<file path="src/rtl/mux_2to1.sv">
// -----------------------------------------------------------------------------
// mux_2to1
//   Parameterised 2-to-1 data multiplexer with a small clocked status section.
//   mux_out forwards din_1 when sel is high and din_0 otherwise. The clocked
//   logic detects changes of the sampled select and counts them for debug.
//
//   Optional feature macro: MUX_2TO1_REG_OUT_EN
//     defined   -> mux_out comes from a WIDTH-bit register (1-cycle latency,
//                  cleared to 0 by rst_n)
//     undefined -> mux_out is purely combinational (default build)
//
// Parameters
//   WIDTH     : data width of din_0, din_1 and mux_out
//   CNT_WIDTH : width of the select-switch counter sw_cnt
//
// Ports
//   mux_out [WIDTH]     out : selected data
//   din_0   [WIDTH]     in  : data selected when sel = 0
//   din_1   [WIDTH]     in  : data selected when sel = 1
//   sel                 in  : select
//   clk                 in  : rising-edge clock
//   rst_n               in  : asynchronous active-low reset
//   sel_chg             out : one-cycle pulse when sampled sel differs from the
//                             previous sample
//   sw_cnt  [CNT_WIDTH] out : detected select changes since reset (wraps)
// -----------------------------------------------------------------------------
module mux_2to1 #(
  parameter int WIDTH     = 1,
  parameter int CNT_WIDTH = 16
) (
  output logic [WIDTH-1:0]     mux_out,
  input  logic [WIDTH-1:0]     din_0,
  input  logic [WIDTH-1:0]     din_1,
  input  logic                 sel,
  input  logic                 clk,
  input  logic                 rst_n,
  output logic                 sel_chg,
  output logic [CNT_WIDTH-1:0] sw_cnt
);

  // Selected data, built bit by bit. An X/Z on sel propagates per the
  // ternary rules of the language; nothing resolves it.
  logic [WIDTH-1:0] mux_next;

  generate
    for (genvar gi = 0; gi < WIDTH; gi++) begin : g_bit_mux
      assign mux_next[gi] = sel ? din_1[gi] : din_0[gi];
    end
  endgenerate

  // ---------------------------------------------------------------------------
  // Output stage
  // ---------------------------------------------------------------------------
`ifdef MUX_2TO1_REG_OUT_EN
  logic [WIDTH-1:0] mux_out_reg;

  always_ff @(posedge clk or negedge rst_n) begin
    if (!rst_n) begin
      mux_out_reg <= '0;
    end else begin
      mux_out_reg <= mux_next;
    end
  end

  assign mux_out = mux_out_reg;
`else
  // Combinational path: tracks the inputs even while reset is asserted.
  assign mux_out = mux_next;
`endif

  // ---------------------------------------------------------------------------
  // Select change detection and switch counter
  // ---------------------------------------------------------------------------
  logic                 sel_q_reg;
  logic                 sel_chg_reg;
  logic [CNT_WIDTH-1:0] sw_cnt_reg;
  logic                 sel_diff;

  // sel_q_reg resets to 0, so a sel held high through reset release is seen
  // as a change on the first sampling edge.
  assign sel_diff = sel ^ sel_q_reg;

  always_ff @(posedge clk or negedge rst_n) begin
    if (!rst_n) begin
      sel_q_reg   <= 1'b0;
      sel_chg_reg <= 1'b0;
      sw_cnt_reg  <= '0;
    end else begin
      sel_q_reg   <= sel;
      sel_chg_reg <= sel_diff;
      // Free-running wrap: all-ones rolls over to zero.
      if (sel_diff) begin
        sw_cnt_reg <= sw_cnt_reg + CNT_WIDTH'(1);
      end
    end
  end

  assign sel_chg = sel_chg_reg;
  assign sw_cnt  = sw_cnt_reg;

endmodule

</file>
<file path="config.mk">
export PLATFORM = asap7
export DESIGN_NAME = mux_2to1
export DESIGN_NICKNAME = d
export VERILOG_FILES = /design/src/rtl/mux_2to1.sv
export SDC_FILE = /design/constraint.sdc
export NUM_CORES = 1
export LEC_CHECK = 0
export CORE_MARGIN = 2
export CORE_UTILIZATION = 35
export CORNER = TC
export CTS_BUF_LIST = BUFx8_ASAP7_75t_R
export DETAILED_ROUTE_END_ITERATION = 16
export DONT_BUFFER_PORTS = 1
export MAX_ROUTING_LAYER = M5
export PLACE_DENSITY = 0.55
export SLEW_MARGIN = 10
export SYNTH_ARGS = -nofsm -noshare
export SYNTH_HDL_FRONTEND = slang
export SYNTH_SLANG_ARGS = --single-unit
</file>
<file path="constraint.sdc">
# times in ps, capacitances in fF
create_clock -name clk -period 374 [get_ports clk]
set_clock_uncertainty 15 [all_clocks]
set_input_delay 112.2 -clock clk [delete_from_list [all_inputs] [get_ports clk]]
set_output_delay 112.2 -clock clk [all_outputs]
set_load 5 [all_outputs]
</file>
<file path="asap7_excerpts/config.mk">
# Excerpt of asap7/config.mk
# A value set with ?= is a default, which the design's own settings replace.
export DONT_USE_CELLS          = *x1p*_ASAP7* *xp*_ASAP7*
export DONT_USE_CELLS          += SDF* ICG*
export PLACE_DENSITY ?= 0.60
export MIN_ROUTING_LAYER       ?= M2
export MIN_CLK_ROUTING_LAYER   ?= M4
export MAX_ROUTING_LAYER       ?= M7
</file>
<file path="asap7_excerpts/tech.lef">
# Excerpt of asap7/lef/asap7_tech_1x_201209.lef
LAYER M2
  TYPE ROUTING ;
  DIRECTION HORIZONTAL ;
  WIDTH 0.018 ;
  PITCH 0.045 0.036 ;
END M2
LAYER M3
  TYPE ROUTING ;
  DIRECTION VERTICAL ;
  PITCH 0.036 ;
  WIDTH 0.018 ;
END M3
LAYER M4
  TYPE ROUTING ;
  DIRECTION HORIZONTAL ;
  PITCH 0.048 ;
  WIDTH 0.024 ;
END M4
LAYER M5
  TYPE ROUTING ;
  DIRECTION VERTICAL ;
  PITCH 0.048 ;
  WIDTH 0.024 ;
END M5
LAYER M6
  TYPE ROUTING ;
  DIRECTION HORIZONTAL ;
  PITCH 0.064 ;
  WIDTH 0.032 ;
END M6
LAYER M7
  TYPE ROUTING ;
  DIRECTION VERTICAL ;
  PITCH 0.064 ;
  WIDTH 0.032 ;
  TYPE ROUTING ;
  DIRECTION VERTICAL ;
END M7
# Excerpt of asap7/lef/asap7sc7p5t_28_R_1x_220121a.lef
SITE asap7sc7p5t
  CLASS CORE ;
  SIZE 0.054 BY 0.270 ;
END asap7sc7p5t
</file>
<file path="asap7_excerpts/setRC.tcl">
# Excerpt of asap7/setRC.tcl
# kohm/um and fF/um, for estimates until the routed wires are extracted.
set_layer_rc -layer M2 -resistance 4.62311E-02 -capacitance 1.84542E-01
set_layer_rc -layer M3 -resistance 3.63251E-02 -capacitance 1.53955E-01
set_layer_rc -layer M4 -resistance 2.03083E-02 -capacitance 1.89434E-01
set_layer_rc -layer M5 -resistance 1.93005E-02 -capacitance 1.71593E-01
set_layer_rc -layer M6 -resistance 1.18619E-02 -capacitance 1.76146E-01
set_layer_rc -layer M7 -resistance 1.25311E-02 -capacitance 1.47030E-01
set_wire_rc -signal -resistance 3.23151E-02 -capacitance 1.73323E-01
set_wire_rc -clock -resistance 5.13971E-02 -capacitance 1.44549E-01
</file>
<file path="asap7_excerpts/cells.lib">
/* Excerpt of the cell library that the flow read, with its values unchanged. It holds, for a
   selection of cell families, the type with the most total area after synthesis. It also covers
   part of the worst setup path after synthesis. Some of that path's arcs have their delay table, in
   full. Of an arc's conditions, only those that set its delay on the path are kept. All files have
   the units and conditions of the first. Everything else is left out. */
/* asap7/lib/NLDM/asap7sc7p5t_AO_RVT_TT_nldm_211120.lib.gz */
library (asap7sc7p5t_AO_RVT_TT_nldm_211120) {
  delay_model : table_lookup;
  capacitive_load_unit (1,ff);
  leakage_power_unit : "1pW";
  time_unit : "1ps";
  voltage_unit : "1V";
  nom_temperature : 25;
  nom_voltage : 0.7;
  operating_conditions (PVT_0P7V_25C) {
    process : 1;
    temperature : 25;
    voltage : 0.7;
  }
  lu_table_template (delay_template_7x7_x1) {
    variable_1 : input_net_transition;
    variable_2 : total_output_net_capacitance;
  }
  cell (AO21x1_ASAP7_75t_R) {
    area : 0.08748;
    pin (Y) {
      direction : output;
      function : "(A1 * A2) + (B)";
      max_capacitance : 46.08;
      timing () {
        related_pin : "B";
        timing_sense : positive_unate;
        timing_type : combinational;
        when : "(!A1 * A2)";
        cell_fall (delay_template_7x7_x1) {
          index_1 ("5, 10, 20, 40, 80, 160, 320");
          index_2 ("0.72, 1.44, 2.88, 5.76, 11.52, 23.04, 46.08");
          values ( \
            "20.81, 23.8612, 29.1279, 38.7999, 57.5879, 94.9455, 169.559", \
            "22.0584, 25.1099, 30.3734, 40.0511, 58.8442, 96.2096, 170.819", \
            "24.6174, 27.6486, 32.9208, 42.6057, 61.4042, 98.7667, 173.379", \
            "28.9417, 32.0751, 37.433, 47.1668, 65.987, 103.329, 177.942", \
            "35.149, 38.4277, 43.9538, 53.8348, 72.8262, 110.203, 184.794", \
            "44.1108, 47.6239, 53.3742, 63.4855, 82.4563, 120.003, 194.66", \
            "57.3373, 61.3034, 67.5283, 77.9373, 96.9572, 134.506, 209.271" \
          );
        }
      }
    }
    pin (A1) {
      direction : input;
      capacitance : 0.556025;
      rise_capacitance : 0.556025;
      fall_capacitance : 0.547479;
    }
    pin (A2) {
      direction : input;
      capacitance : 0.57002;
      rise_capacitance : 0.57002;
      fall_capacitance : 0.56961;
    }
    pin (B) {
      direction : input;
      capacitance : 0.570737;
      rise_capacitance : 0.56451;
      fall_capacitance : 0.570737;
    }
  }
}
/* asap7/lib/NLDM/asap7sc7p5t_INVBUF_RVT_TT_nldm_220122.lib.gz */
library (asap7sc7p5t_INVBUF_RVT_TT_nldm_211120) {
  cell (INVx1_ASAP7_75t_R) {
    area : 0.04374;
    leakage_power () {
      value : 51.1588;
    }
    pin (Y) {
      direction : output;
      function : "!A";
      max_capacitance : 46.08;
    }
    pin (A) {
      direction : input;
      capacitance : 0.619928;
      rise_capacitance : 0.619928;
      fall_capacitance : 0.619647;
    }
  }
}
/* asap7/lib/NLDM/asap7sc7p5t_SEQ_RVT_TT_nldm_220123.lib */
library (asap7sc7p5t_SEQ_RVT_TT_nldm_220123) {
  cell (DFFASRHQNx1_ASAP7_75t_R) {
    area : 0.37908;
    leakage_power () {
      value : 288.555;
    }
    pin (QN) {
      direction : output;
      function : "IQN";
      max_capacitance : 46.08;
    }
    pin (CLK) {
      direction : input;
      capacitance : 0.462899;
      rise_capacitance : 0.462899;
      fall_capacitance : 0.461096;
    }
    pin (D) {
      direction : input;
      capacitance : 0.561679;
      rise_capacitance : 0.561679;
      fall_capacitance : 0.558755;
    }
    pin (RESETN) {
      direction : input;
      capacitance : 0.73979;
      rise_capacitance : 0.73979;
      fall_capacitance : 0.737324;
    }
    pin (SETN) {
      direction : input;
      capacitance : 1.07945;
      rise_capacitance : 1.07724;
      fall_capacitance : 1.07945;
    }
    ff (IQN,IQNN) {
      clear : "!SETN";
      clocked_on : "CLK";
      next_state : "!D";
      preset : "!RESETN";
    }
  }
}
/* asap7/lib/NLDM/asap7sc7p5t_SIMPLE_RVT_TT_nldm_211120.lib.gz */
library (asap7sc7p5t_SIMPLE_RVT_TT_nldm_211120) {
  lu_table_template (delay_template_7x7_x1) {
    variable_1 : input_net_transition;
    variable_2 : total_output_net_capacitance;
  }
  cell (AND2x2_ASAP7_75t_R) {
    area : 0.08748;
    leakage_power () {
      value : 149.786;
    }
    pin (Y) {
      direction : output;
      function : "(A * B)";
      max_capacitance : 92.16;
      timing () {
        related_pin : "A";
        timing_sense : positive_unate;
        timing_type : combinational;
        cell_fall (delay_template_7x7_x1) {
          index_1 ("5, 10, 20, 40, 80, 160, 320");
          index_2 ("1.44, 2.88, 5.76, 11.52, 23.04, 46.08, 92.16");
          values ( \
            "19.9919, 23.1239, 28.4419, 38.1415, 57.0317, 94.551, 169.473", \
            "21.725, 24.9537, 30.1952, 40.002, 58.8645, 96.4032, 171.287", \
            "25.4196, 28.5315, 33.8085, 43.554, 62.4467, 99.9708, 174.893", \
            "32.0602, 35.2617, 40.5906, 50.3558, 69.2527, 106.786, 181.715", \
            "42.0096, 45.4473, 51.0381, 60.9304, 79.8153, 117.313, 192.227", \
            "56.0245, 59.8294, 65.762, 75.786, 94.7709, 132.358, 207.182", \
            "75.3548, 79.7091, 86.2756, 96.7841, 115.751, 153.2, 228.1" \
          );
        }
      }
    }
    pin (A) {
      direction : input;
      capacitance : 0.483326;
      rise_capacitance : 0.483326;
      fall_capacitance : 0.470103;
    }
    pin (B) {
      direction : input;
      capacitance : 0.526322;
      rise_capacitance : 0.526025;
      fall_capacitance : 0.526322;
    }
  }
  cell (OR3x1_ASAP7_75t_R) {
    area : 0.08748;
    leakage_power () {
      value : 98.7865;
    }
    pin (Y) {
      direction : output;
      function : "(A) + (B) + (C)";
      max_capacitance : 46.08;
    }
    pin (A) {
      direction : input;
      capacitance : 0.591509;
      rise_capacitance : 0.591509;
      fall_capacitance : 0.589412;
    }
    pin (B) {
      direction : input;
      capacitance : 0.553062;
      rise_capacitance : 0.541743;
      fall_capacitance : 0.553062;
    }
    pin (C) {
      direction : input;
      capacitance : 0.553348;
      rise_capacitance : 0.540973;
      fall_capacitance : 0.553348;
    }
  }
  cell (XNOR2x2_ASAP7_75t_R) {
    area : 0.16038;
    leakage_power () {
      value : 236.537;
    }
    pin (Y) {
      direction : output;
      function : "(A * B) + (!A * !B)";
      max_capacitance : 92.16;
    }
    pin (A) {
      direction : input;
      capacitance : 0.972655;
      rise_capacitance : 0.968393;
      fall_capacitance : 0.972655;
    }
    pin (B) {
      direction : input;
      capacitance : 0.940348;
      rise_capacitance : 0.940348;
      fall_capacitance : 0.83577;
    }
  }
}
</file>
* Cells and area after synthesis, for the excerpt's cell types
** Instances and area
- DFFASRHQNx1 :: count 18, total area 6.823 µm²
- XNOR2x2 :: count 7, total area 1.123 µm²
- OR3x1 :: count 11, total area 0.962 µm²
- INVx1 :: count 19, total area 0.831 µm²
- AND2x2 :: count 5, total area 0.437 µm²
- AO21x1 :: count 2, total area 0.175 µm²
- types not in the excerpt (10) :: count 18, total area 2.318 µm²
- all cells :: count 80, total area 12.670 µm²

* Cell delays on the worst setup path before layout
Ideal clock, no wire load.
** Launch
- Path kind :: in2out
- Input arrival :: 112.2 ps
** Arcs
- AND2x2 :: timing arc A->Y, transitions fall->fall, input slew 0.0 ps, fanout 1, load 0.57 fF, arc delay 16.4 ps, output arrival 128.6 ps
- AO21x1 :: timing arc B->Y, transitions fall->fall, input slew 7.2 ps, fanout 1, load 5.00 fF, arc delay 36.8 ps, output arrival 165.4 ps
** End of the path
- Arrival :: 165.4 ps
- Required time :: 246.8 ps
- Setup slack :: 81.4 ps

==> results.py <==
metrics = {
    "sta": {
        "rsz0062_at_grt": "no",
        "max_freq_ghz": 3.36,
        "slew_viol_final": 0,
        "relSlewSlack": 0.764,
        "min_period_ps": 297,
        "setup_viol_count_final": 0,
        "worst_slew_pin_slew_ps": 75.6,
        "tns_ps": 0,
        "finalCritPeriodShare": 0.795,
        "finalHoldViolCount": 0,
        "fin_ws_ps": 76.8,
    },
    "synthesis": {
        "synth.distinct_cells": 16,
        "syn_inst": 80,
        "yosys_warnings": 1,
        "yosysSeqAreaShare": 0.539,
        "synth_area_leaders": "DFFASRHQNx1 (54%), XNOR2x2 (8.9%), OR3x1 (7.6%)",
        "synth_top_area_share": 0.539,
        "synth.avg_cell_area_um2": 0.158,
        "syn_area_um2": 12.7,
        "yosysTopAreaCell": "DFFASRHQNx1",
        "synth_seq_cells": 18,
    },
    "pwr": {
        "leakagePower_nw": 8.59,
        "ir_drop_v": 0.00363,
        "total_power_uw": 241,
        "power_density_nw_per_um2": 15900,
    },
    "global_route": {
        "overflow": 0,
        "grt_max_degree": 19,
        "grt_pass1_vias": 660,
        "grt_pass1_wl_um": 326,
        "grt_use_total": 0.0339,
    },
    "cells_and_area": {
        "final-seq-area_um2": 6.82,
        "drive_gt1_frac": 0.200,
        "layout_commonest_cell": "INVx1",
        "layout.cells.non_filler": 142,
        "syn_to_final_growth_pct": 19.9,
        "final_nets": 106,
        "antenna_cells": 0,
        "final_cell_area_um2": 15.2,
        "largest_register_ffs": 16,
        "multi_input_area_um2": 4.83,
        "fillCellCount": 185,
        "final_cell_mix": "INVx1 (19), DFFASRHQNx1 (18), TIEHIx1 (18)",
    },
    "outcome": {
        "status": "finished, final reports clean",
    },
    "cts": {
        "htreeDepth": 1,
        "cts_tree": "built",
        "clock_path_buffers": 2,
        "cts-hold-fix-buffers": 0,
        "clock_latency_ps": 44,
        "cts.sinks": 18,
        "post-cts-setup-buffer-count": 0,
        "postCtsResizedCells": 0,
        "cts_root_buffer": "BUFx8",
        "clk_pin_slew_worst_paths_ps": 14,
        "cts_buffers": 3,
    },
    "floorplan": {
        "die_h_um": 10.0,
        "initial_core_util": 0.376,
        "core_um2": 33.7,
        "placementRows": 21,
        "die-area_um2": 100,
        "ios": 23,
        "die_x_um": 10.0,
    },
    "route": {
        "route.vias.total": 694,
        "wl_per_cell_um": 1.49,
        "antenna_left": 0,
        "drc": 0,
        "dr.pass1.iters": 2,
        "first_iter_violations": 16,
        "routed_wl_um": 211,
        "vias_per_cell": 4.89,
    },
    "setup_path": {
        "worst-path-buf-inv": 1,
        "r2r_end": "sw_cnt[11]$_DFFE_PN0P_",
        "worstSetupStartpointType": "register",
        "crit_family": "flip-flops",
        "r2r-start": "sw_cnt[3]$_DFFE_PN0P_",
        "cpPeakStageDelay_ps": 78,
        "rr_worst_depth": 4,
        "worstPathMaxFanout": 6,
        "crit_path_end_kind": "primary output",
        "critical-path-slowest-cell": "DFFASRHQNx1",
        "r2r_slack_ps": 107,
        "critPathRequiredTime_ps": 247,
        "worstSetupPathDepth": 1,
        "critPathKind": "reg2out",
        "crit_chain": "INVx1",
        "arrival_ps": 170,
    },
    "place": {
        "dp_worst_setup_slack_ps": 65.5,
        "gp_congestion": 0.528,
        "dp_cells": 138,
        "hpwl_um": 173,
        "place.port_buffers": 0,
        "postPlaceCellArea_um2": 14.5,
    },
    "worst_hold_path": {
        "hold_path.class": "in2async",
    },
    "flow_run": {
        "cap_violations": 0,
    },
}
==> layer usage <==
layer / share of wire / global-route usage / wire length (µm)
M7: 0 / - / 0
M6: 0 / - / 0
M5: 0.066 / 0.0129 / 14
M4: 0.13 / 0.0219 / 28
M3: 0.43 / 0.0442 / 91
M2: 0.36 / 0.0506 / 77
==> final cells by class <==
cell class / instances / area share
well taps: 42 / 0.0806
inverters: 19 / 0.0547
flip-flops and latches: 18 / 0.449
multi-input cells: 41 / 0.318
clock buffers: 4 / 0.0461
tie cells: 18 / 0.0518
==> logic make-up (layout without fill, tap and decap cells) <==
family                 count (synthesis)  count (layout)  synth area share
AO/OA/AOI/OAI                          5               5            0.0414
other                                  1              18           0.00345
XOR/XNOR                              13              13             0.170
AND/OR/NAND/NOR                       23              23             0.169
flip-flops                            18              18             0.539
buffers and inverters                 20              23            0.0771
==> worst max-delay path by stage <==
stage	from	end
5_1_grt	sw_cnt[7]$_DFFE_PN0P_	sw_cnt[7]
2_1_floorplan	din_1	mux_out
4_1_cts	sw_cnt[7]$_DFFE_PN0P_	sw_cnt[7]
3_5_place_dp	sel	sw_cnt[13]$_DFFE_PN0P_
3_3_place_gp	sel	sw_cnt[13]$_DFFE_PN0P_
6_report	sw_cnt[7]$_DFFE_PN0P_	sw_cnt[7]
==> power breakdown <==
part / internal (mW) / leakage, nW / switching, mW / total (mW)
sequential: 0.0790 / 3.25 / 0.0182 / 0.0972
combinational: 0.0320 / 4.39 / 0.0578 / 0.0898
clock: 0.0362 / 0.955 / 0.0182 / 0.0544
==> synthesized netlist by cell type <==
cell type and instances:
OR2x4 2, AO21x1 2, XNOR2x1 5, NOR2x1 1
OAI21x1 3, OR4x1 1, XNOR2x2 7, OR3x1 11
XOR2x2 1, BUFx6f 1, OR2x2 1, TIEHIx1 1
INVx1 19, DFFASRHQNx1 18, OR5x1 2, AND2x2 5
==> stage by stage <==
stage	utilization	hold WS, ps
floorplan	-	58.6
global placement	0.430	63.0
detailed placement	0.430	63.1
CTS	0.451	28.1
global route	0.451	26.1
finish	0.451	28.5
Note: power is estimated with default switching activity, not from simulation.
